--- src/rtl/instr_fetch_unit_pkg.sv ---
// Shared definitions for the instruction fetch unit: RV32 opcode constants,
// the NOP encoding and the fetch FSM state encoding.
package instr_fetch_unit_pkg;

  localparam int IFU_XLEN = 32;

  localparam logic [31:0] NOP_INSTR = 32'h0000_0013;

  localparam logic [6:0] OPC_LOAD   = 7'b0000011;
  localparam logic [6:0] OPC_OPIMM  = 7'b0010011;
  localparam logic [6:0] OPC_AUIPC  = 7'b0010111;
  localparam logic [6:0] OPC_STORE  = 7'b0100011;
  localparam logic [6:0] OPC_OP     = 7'b0110011;
  localparam logic [6:0] OPC_LUI    = 7'b0110111;
  localparam logic [6:0] OPC_BRANCH = 7'b1100011;
  localparam logic [6:0] OPC_JALR   = 7'b1100111;
  localparam logic [6:0] OPC_JAL    = 7'b1101111;

  typedef enum logic [1:0] {
    ST_IDLE  = 2'd0,
    ST_REQ   = 2'd1,
    ST_HOLD  = 2'd2,
    ST_FAULT = 2'd3
  } ifu_state_e;

  function automatic logic [6:0] opcode_of(input logic [31:0] word);
    return word[6:0];
  endfunction

endpackage

--- src/rtl/instr_fetch_unit_if.sv ---
// Bundle of the fetch unit's memory handshake, instruction presentation
// and branch-resolution signals; master is the fetch unit side.
interface instr_fetch_unit_if #(parameter int XLEN = 32);

  logic            imem_req;
  logic [XLEN-1:0] imem_addr;
  logic            imem_ack;
  logic [XLEN-1:0] imem_rdata;

  logic [31:0]     instr;
  logic [6:0]      opcode;
  logic            instr_valid;
  logic            instr_ready;
  logic [XLEN-1:0] pc;
  logic [XLEN-1:0] pc_plus4;

  logic            branch_taken;
  logic [XLEN-1:0] branch_target;
  logic            misalign_fault;
  logic [31:0]     instret;

  modport master (
    output imem_req, imem_addr, instr, opcode, instr_valid, pc, pc_plus4,
           misalign_fault, instret,
    input  imem_ack, imem_rdata, instr_ready, branch_taken, branch_target
  );

  modport slave (
    input  imem_req, imem_addr, instr, opcode, instr_valid, pc, pc_plus4,
           misalign_fault, instret,
    output imem_ack, imem_rdata, instr_ready, branch_taken, branch_target
  );

endinterface

--- src/rtl/instr_fetch_unit_pc_next_sel.sv ---
// pc_next_sel: combinational choice of the next fetch address from the
// retiring pc and the resolved branch outcome, plus a misaligned-target flag.
module instr_fetch_unit_pc_next_sel #(
  parameter int XLEN = 32
) (
  input  logic [XLEN-1:0] pc,
  input  logic            branch_taken,
  input  logic [XLEN-1:0] branch_target,
  output logic [XLEN-1:0] next_pc,
  output logic            misalign
);

  // pc+4 wraps naturally at the top of the address space
  assign next_pc  = branch_taken ? branch_target : pc + XLEN'(4);
  assign misalign = branch_taken & (branch_target[1:0] != 2'b00);

endmodule

--- src/rtl/instr_fetch_unit.sv ---
// Core front end: owns the PC, fetches one instruction at a time over a
// req/ack handshake and holds it until downstream retires it.
//
//   state | meaning
//   IDLE  | one cycle after reset, loads fetch_pc with RESET_PC
//   REQ   | imem_req high with imem_addr=fetch_pc until imem_ack
//   HOLD  | instruction presented (instr_valid) until retired
//   FAULT | misaligned taken target seen; terminal until reset
module instr_fetch_unit
  import instr_fetch_unit_pkg::*;
#(
  parameter int              XLEN     = IFU_XLEN,
  parameter logic [XLEN-1:0] RESET_PC = '0
) (
  input  logic             clk,
  input  logic             reset,
  instr_fetch_unit_if.master bus
);

  ifu_state_e state, state_next;

  logic [XLEN-1:0] fetch_pc;
  logic [XLEN-1:0] pc_q;
  logic [31:0]     instr_q;
  logic            fault_q;
  logic [31:0]     instret_q;

  logic            req_c;
  logic            valid_c;
  logic            capture;
  logic            retire;
  logic            fault_set;
  logic [XLEN-1:0] next_pc;
  logic            misalign;

  instr_fetch_unit_pc_next_sel #(.XLEN(XLEN)) u_pc_next_sel (
    .pc            (pc_q),
    .branch_taken  (bus.branch_taken),
    .branch_target (bus.branch_target),
    .next_pc       (next_pc),
    .misalign      (misalign)
  );

  always_ff @(posedge clk) begin
    if (reset) state <= ST_IDLE;
    else       state <= state_next;
  end

  always_comb begin
    state_next = state;
    req_c      = 1'b0;
    valid_c    = 1'b0;
    capture    = 1'b0;
    retire     = 1'b0;
    fault_set  = 1'b0;
    case (state)
      ST_IDLE: state_next = ST_REQ;
      ST_REQ: begin
        req_c = 1'b1;
        if (bus.imem_ack) begin
          capture    = 1'b1;
          state_next = ST_HOLD;
        end
      end
      ST_HOLD: begin
        valid_c = 1'b1;
        if (bus.instr_ready) begin
          retire = 1'b1;
          if (misalign) begin
            fault_set  = 1'b1;
            state_next = ST_FAULT;
          end else begin
            state_next = ST_REQ;
          end
        end
      end
      ST_FAULT: state_next = ST_FAULT;
      default:  state_next = ST_IDLE;
    endcase
  end

  always_ff @(posedge clk) begin
    if (reset) begin
      fetch_pc  <= RESET_PC;
      pc_q      <= RESET_PC;
      instr_q   <= NOP_INSTR;
      fault_q   <= 1'b0;
      instret_q <= '0;
    end else begin
      if (state == ST_IDLE) fetch_pc <= RESET_PC;
      if (capture) begin
        instr_q <= bus.imem_rdata[31:0];
        pc_q    <= fetch_pc;
      end
      // the faulting branch still counts as retired
      if (retire) begin
        instret_q <= instret_q + 32'd1;
        if (fault_set) fault_q  <= 1'b1;
        else           fetch_pc <= next_pc;
      end
    end
  end

  assign bus.imem_req       = req_c;
  assign bus.imem_addr      = fetch_pc;
  assign bus.instr_valid    = valid_c;
  assign bus.instr          = instr_q;
  assign bus.opcode         = opcode_of(instr_q);
  assign bus.pc             = pc_q;
  assign bus.pc_plus4       = pc_q + XLEN'(4);
  assign bus.misalign_fault = fault_q;
  assign bus.instret        = instret_q;

endmodule
--- src/flat_wrapper.sv ---
// flat-port wrapper written by rule: the top's interface ports become plain ports
module instr_fetch_unit_flat import instr_fetch_unit_pkg::*;
#(
  parameter int              XLEN     = IFU_XLEN,
  parameter logic [XLEN-1:0] RESET_PC = '0
)
  (clk, reset, bus_imem_req, bus_imem_addr, bus_instr, bus_opcode, bus_instr_valid, bus_pc, bus_pc_plus4, bus_misalign_fault, bus_instret, bus_imem_ack, bus_imem_rdata, bus_instr_ready, bus_branch_taken, bus_branch_target);
  instr_fetch_unit_if #(.XLEN(XLEN)) bus_i ();
  input  logic clk;
  input  logic reset;
  output wire logic [$bits(bus_i.imem_req)-1:0] bus_imem_req;
  output wire logic [$bits(bus_i.imem_addr)-1:0] bus_imem_addr;
  output wire logic [$bits(bus_i.instr)-1:0] bus_instr;
  output wire logic [$bits(bus_i.opcode)-1:0] bus_opcode;
  output wire logic [$bits(bus_i.instr_valid)-1:0] bus_instr_valid;
  output wire logic [$bits(bus_i.pc)-1:0] bus_pc;
  output wire logic [$bits(bus_i.pc_plus4)-1:0] bus_pc_plus4;
  output wire logic [$bits(bus_i.misalign_fault)-1:0] bus_misalign_fault;
  output wire logic [$bits(bus_i.instret)-1:0] bus_instret;
  input wire logic [$bits(bus_i.imem_ack)-1:0] bus_imem_ack;
  input wire logic [$bits(bus_i.imem_rdata)-1:0] bus_imem_rdata;
  input wire logic [$bits(bus_i.instr_ready)-1:0] bus_instr_ready;
  input wire logic [$bits(bus_i.branch_taken)-1:0] bus_branch_taken;
  input wire logic [$bits(bus_i.branch_target)-1:0] bus_branch_target;
  assign bus_imem_req = bus_i.imem_req;
  assign bus_imem_addr = bus_i.imem_addr;
  assign bus_instr = bus_i.instr;
  assign bus_opcode = bus_i.opcode;
  assign bus_instr_valid = bus_i.instr_valid;
  assign bus_pc = bus_i.pc;
  assign bus_pc_plus4 = bus_i.pc_plus4;
  assign bus_misalign_fault = bus_i.misalign_fault;
  assign bus_instret = bus_i.instret;
  assign bus_i.imem_ack = bus_imem_ack;
  assign bus_i.imem_rdata = bus_imem_rdata;
  assign bus_i.instr_ready = bus_instr_ready;
  assign bus_i.branch_taken = bus_branch_taken;
  assign bus_i.branch_target = bus_branch_target;
  instr_fetch_unit #(.XLEN(XLEN), .RESET_PC(RESET_PC)) u_core (.clk(clk), .reset(reset), .bus(bus_i));
endmodule
--- config.mk ---
export PLATFORM = ihp-sg13g2
export DESIGN_NAME = instr_fetch_unit_flat
export DESIGN_NICKNAME = d
export VERILOG_FILES = /design/src/rtl/instr_fetch_unit_pkg.sv /design/src/rtl/instr_fetch_unit_if.sv /design/src/rtl/instr_fetch_unit_pc_next_sel.sv /design/src/rtl/instr_fetch_unit.sv /design/src/flat_wrapper.sv
export SDC_FILE = /design/constraint.sdc
export NUM_CORES = 1
export LEC_CHECK = 0
export BUFFER_PORTS_ARGS = -buffer_cell sg13g2_buf_2
export CAP_MARGIN = 0
export CORE_UTILIZATION = 47
export DETAILED_ROUTE_END_ITERATION = 10
export PLACE_DENSITY = 0.79
export SYNTH_ARGS = -nofsm -noshare
export SYNTH_HDL_FRONTEND = slang
export SYNTH_SLANG_ARGS = --single-unit
--- constraint.sdc ---
create_clock -name clk -period 1.34 [get_ports clk]
set_input_delay 0.201 -clock clk [delete_from_list [all_inputs] [get_ports clk]]
set_output_delay 0.201 -clock clk [all_outputs]
set_load 0.01 [all_outputs]
## Yosys cells after proc, flatten, opt, wreduce, memory -nomap -nowiden

Cells that the tools add are included.
W data, S select, Z words.

- Logic and storage cells: 35
- Register bits after elaboration: 131
- Output and inout port bits: 170
- Input bits: 69

- Add/sub/neg operators: 2
- Eq/ne operators: 5
- Mux-type cells: 17
- Reduce and logical (&&, ||, !) cells: 4
- Bitwise gates (word level): 1

Operators with widths:

| cell | number |
|---|---|
| $mux W32 | 4 |
| $add A32 B1 Y32 const B | 1 |
| $add A32 B3 Y32 const B | 1 |
| $mux W1 | 9 |
| $pmux W2 S4 | 1 |
| $mux W2 | 3 |
| $eq A2 B2 Y1 const B | 2 |
| $ne A2 B2 Y1 const B | 2 |
| $reduce_and A2 Y1 | 2 |
| $eq A2 B1 Y1 const B | 1 |
| $logic_not A2 Y1 | 1 |
| $reduce_bool A2 Y1 | 1 |
| $and A1 B1 Y1 | 1 |

## Longest topological paths before layout

- Depth in word-level cells: 7
- Mapped depth: 10
- Gate-level depth less buffers: 6

## Cells and area by module

Synthesis repeated with hierarchy kept, for this count alone.

- Cells, all modules: 869
- Area total of the unflattened synthesis: 13359.4 um^2

Modules (own cells, without submodules):

| module | area an instance (um^2) | seq. area each (um^2) | cells each | instances |
|---|---|---|---|---|
| instr_fetch_unit | 11470.6 | 6417.5 | 681 | 1 |
| instr_fetch_unit_pc_next_sel | 1888.8 | 0.0 | 188 | 1 |

## Least setup slack after synthesis

OpenSTA, ideal clock, no wires.

- Kind: register -> output
- From: reg u_core.pc_q[2], in the netlist u_core.bus.pc[2]
- To: out bus_pc_plus4[31]
- Cell stages (with the launch flop): 9
- Arrival: 1.232 ns
- Buffers on the path: 3
- Data required time: 1.139 ns
- Path slack: -0.093 ns
- Cells stage by stage: dfrbpq_1 > buf_8 > nand4_1 > buf_4 > nor4_2 > buf_8 > nand4_1 > xor2_1 > inv_1

- Longest elaborated chain between the ends: 1

RTL lines:

| item | RTL line | source |
|---|---|---|
| start, declared | instr_fetch_unit.sv:23 | `logic [XLEN-1:0] pc_q;` |
| start signal, assigned | instr_fetch_unit.sv:93 | `pc_q <= fetch_pc;` |
| $add A32 B3 Y32 | instr_fetch_unit.sv:110 | `assign bus.pc_plus4 = pc_q + XLEN'(4);` |
| end, declared | flat_wrapper.sv:17 | `output wire logic [$bits(bus_i.pc_plus4)-1:0] bus_pc_plus4;` |

Every way passes these cells.

## Worst setup path after layout

- From: reg u_core.pc_q[2], in the netlist u_core.bus.pc[2]
- To: out bus_pc_plus4[11]

The elaborated chain is that of the path after synthesis.

==> flow_summary_export.csv <==
group,metric,value,unit
floorplanning,initial_utilization,0.4831,
timing,drv_fanout,1,
floorplanning,floorplan.die.width,193.8,um
timing,slew_at_the_pin_closest_to_its_max_slew_limit,380.4,ps
cts,tritoncts_num_sinks,131,
cts,cts.htree.levels,5,
critical_path,path_max_fanout,5,
timing,final-setup-viol-count,28,
logic_synthesis,seq_total_area_yosys,0.5412,
logic_synthesis,ys_seq_elements,131,
timing,fin_hold_ws,16.95,ps
logic_synthesis,post_synth_and_or_nand_nor_area_fraction,0.2208,
logic_synthesis,synth.lib_cells_used.distinct,30,
detailed_routing,route.vias.total,6812,
placed_design,dp_hpwl,24.20,mm
timing,post-route-period-util,1.293,
power,ir_worst_vdd,8.208,mV
critical_path,timing.critical_path.from_type,"flop",
global_routing,grt_antenna_before_repair,0,
critical_path,setup.worst_path.class,"reg -> out",
placed_design,number_of_port_buffers,238,
finish,drive_gt1_frac,0.2654,
logic_synthesis,area_share_of_the_largest_cell_type_after_synthesis,0.5412,
power,fin_total_pwr,0.01085,W
critical_path,worstPathRequired,1140,ps
logic_synthesis,syn-cell-area,11860,um2
detailed_routing,routed_length_per_instance,25.27,um
logic_synthesis,postSynthCellCount,730,
timing,clock.fmax,0.5771,GHz
cts,clock_tree.buffer_depth,3,
logic_synthesis,synth.yosys.warnings,1,
finish,final_antenna_diode_count,0,
timing,timing.final.hold_violations,0,
cts,cts_made_buffers,49,
detailed_routing,totalWireLength,31.99,mm
global_routing,grt_usage,0.1101,
logic_synthesis,syn-mean-instance-area,16.25,um2
worst_hold_path,hold_start,"bus_imem_rdata[9]",
detailed_routing,detail_route.vias_per_cell,5.381,
logic_synthesis,synthXorXnorAreaFrac,0.06610,
finish,layout.cells.most_common,"sg13g2_buf_2",
detailed_routing,drt-initial-drc-count,374,
critical_path,cp_data_arrival_time,1530,ps
cts,worstSkewPairLatency,370,ps
logic_synthesis,muxShareOfSynthArea,0.003060,
finish,net_total_in_the_final_layout,1332,
global_routing,grt_max_degree,17,
global_routing,first_global_vias,6835,
logic_synthesis,yosysTopAreaCell,"sg13g2_dfrbpq_1",
power,power-per-cell-area,613.3,nW/um2
timing,clock_skew,7.415,ps
finish,finalNonFillerCells,1266,
status,failing_checks,"fanout limit, setup timing",
cts,cts_tree,"built",
logic_synthesis,synth_compound_gate_area_share,0.1115,
detailed_routing,drt.antenna.violating_nets,0,
floorplanning,chipHeight,193.8,um
status,outcome,"finished, violations left",
critical_path,crit-reg2reg-launch,"u_core.bus.pc[11]$_SDFFE_PP0P_",
timing,fin_crit_period,1733,ps
floorplanning,io_pins,239,
detailed_routing,drt_pre_antenna_iters,4,
finish,final_cell_mix,"sg13g2_buf_2, sg13g2_nand2_1, sg13g2_tiehi",
floorplanning,die_area,37580,um2
timing,timing_max_transition_violations_final,0,
worst_hold_path,hold_class,"in -> reg",
logic_synthesis,synth_comb_area_leader,"simple AND/OR/NAND/NOR gates",
critical_path,ff2ff_setup_slack,-30,ps
critical_path,r2r_cells,9,
run,number_of_max_capacitance_violations_reported,0,
timing,finalSetupTns,-7976,ps
cts,clk_pin_slew,30,ps
global_routing,grt_overflow_total,0,
floorplanning,core_area,24550,um2
floorplanning,std_cell_rows,41,
timing,fin_ws,-392.9,ps
critical_path,end_kind,"primary output",
critical_path,critical_path.reg2reg.endpoint,"u_core.bus.imem_addr[20]$_SDFF_PP0_",
placed_design,post-place-cells,1155,
finish,fillerInstances,1126,
global_routing,wire_length_of_the_first_global_routing_pass,47.17,mm
finish,layout-area-overhead-vs-synth,49.24,%
timing,worst_rel_slew_slack,0.8483,
cts,cts.root.buffer_cell,"sg13g2_buf_8",
timing,rsz0062_at_grt,"true",
placed_design,finalWeightedCongestion,0.5632,
detailed_routing,drc,0,
logic_synthesis,main_area_contributors_after_synthesis,"sg13g2_dfrbpq_1, sg13g2_nand2_1, sg13g2_a21oi_1, sg13g2_xor2_1, sg13g2_nand3_1",
floorplanning,num_tap_cells,0,
worst_hold_path,min_path_cells,3,
power,power.static_leakage,559.1,nW
worst_hold_path,hold-path-endpoint,"u_core.bus.instr[9]$_SDFFE_PP0P_",
## power breakdown
group	internal (W)	switching [W]
clock	0.00355	0.00143
combinational	0.000196	0.000282
sequential	0.00537	0.0000263
total	0.00912	0.00173
## cell families (layout without fill, tap and decap cells)
group           count (synthesis)  in the layout
simple gates                  314            314
flops                         131            131
buf+inv                        89            495
xor+xnor                       54             54
compound gates                139            139
other cells                     1            131
mux                             2              2
## Yosys cell counts
library cell and instances:
sg13g2_nor4_1 2, sg13g2_or3_1 5, sg13g2_inv_1 27, sg13g2_xor2_1 38, sg13g2_a221oi_1 1, sg13g2_and4_1 6
sg13g2_a22oi_1 17, sg13g2_xnor2_1 16, sg13g2_nand3b_1 1, sg13g2_nor2_1 45, sg13g2_nand2_1 160, sg13g2_nand3_1 40
sg13g2_buf_1 47, sg13g2_tiehi 1, sg13g2_nor3_1 3, sg13g2_nand4_1 24, sg13g2_a21oi_1 81, sg13g2_buf_8 3
sg13g2_nor2b_1 1, sg13g2_nor4_2 2, sg13g2_and3_1 3, sg13g2_and2_1 16, sg13g2_mux2_1 2, sg13g2_buf_2 11
sg13g2_buf_4 1, sg13g2_nand2b_1 5, sg13g2_nor2b_2 1, sg13g2_dfrbpq_1 131, sg13g2_a21o_1 7, sg13g2_o21ai_1 33
## final cells by class
| cell class | count | area, um2 | share of cell area |
|---|---|---|---|
| flip-flops and latches | 131 | 6427 | 0.3631 |
| tie cells | 131 | 950.7 | 0.05372 |
| multi-input cells | 509 | 4819 | 0.2723 |
| clock buffers | 51 | 1519 | 0.08581 |
| clock inverters | 3 | 16.33 | 0.0009227 |
| repair buffers | 414 | 3818 | 0.2157 |
| inverters | 27 | 148.8 | 0.008407 |
## sequential cells by signal, indices dropped and copies added (netlist names)
| signal | count |
|---|---|
| u_core.bus.misalign_fault | 1 |
| u_core.bus.instr | 32 |
| u_core.state | 2 |
| u_core.bus.instret | 32 |
| u_core.bus.pc | 32 |
| u_core.bus.imem_addr | 32 |
## layer usage
metal	track usage	vias to the layer above	routed length, um
Metal5	0	-	9
Metal4	0.005573	2	1399
Metal3	0.1686	226	13630
Metal2	0.2779	3101	16950
Metal1	-	3483	-
## how the worst max path moves through the flow
stage                                   startpoint                                   to  slack [ps]  cells after the start
floorplan            u_core.bus.pc[8]$_SDFFE_PP0P_                     bus_pc_plus4[31]         -30                      7
global placement              bus_branch_target[1]  u_core.bus.imem_addr[22]$_SDFF_PP0_          -5                      7
detailed placement            bus_branch_target[1]  u_core.bus.imem_addr[15]$_SDFF_PP0_         -60                      7
CTS                 u_core.bus.pc[11]$_SDFFE_PP0P_                     bus_pc_plus4[30]        -370                      8
global route         u_core.bus.pc[2]$_SDFFE_PP0P_                     bus_pc_plus4[22]        -510                      9
finish               u_core.bus.pc[2]$_SDFFE_PP0P_                     bus_pc_plus4[11]        -390                     10
## through the flow
| step | util | area (um2) | setup WS [ps] |
|---|---|---|---|
| final | 0.7209 | 17700 | -392.9 |
| after global routing | 0.7209 | 17700 | -509.8 |
| after CTS | 0.7109 | 17450 | -366.3 |
| after detailed placement | 0.6268 | 15390 | -64.16 |
| after global placement | 0.6268 | 15390 | -5.299 |
| after floorplan | - | 12810 | -28.93 |
## what timing repair did
action                     CTS  global route
hold endpoints to repair    20             3
setup endpoints to repair   28            66
hold buffers                20             3
setup buffers               19            24
pin swaps                   10            19
gates resized for setup     13            18
## critical path, stage by stage (launching register included)
cell             delay, ps
sg13g2_dfrbpq_2        180
sg13g2_nand4_1         100
sg13g2_buf_2           110
sg13g2_buf_1            90
sg13g2_buf_8            80
sg13g2_buf_8            80
sg13g2_nor2_2           60
sg13g2_and4_1          180
sg13g2_xnor2_1         120
sg13g2_inv_1            70
sg13g2_buf_2            90
Power figures use the tool's default switching activity.
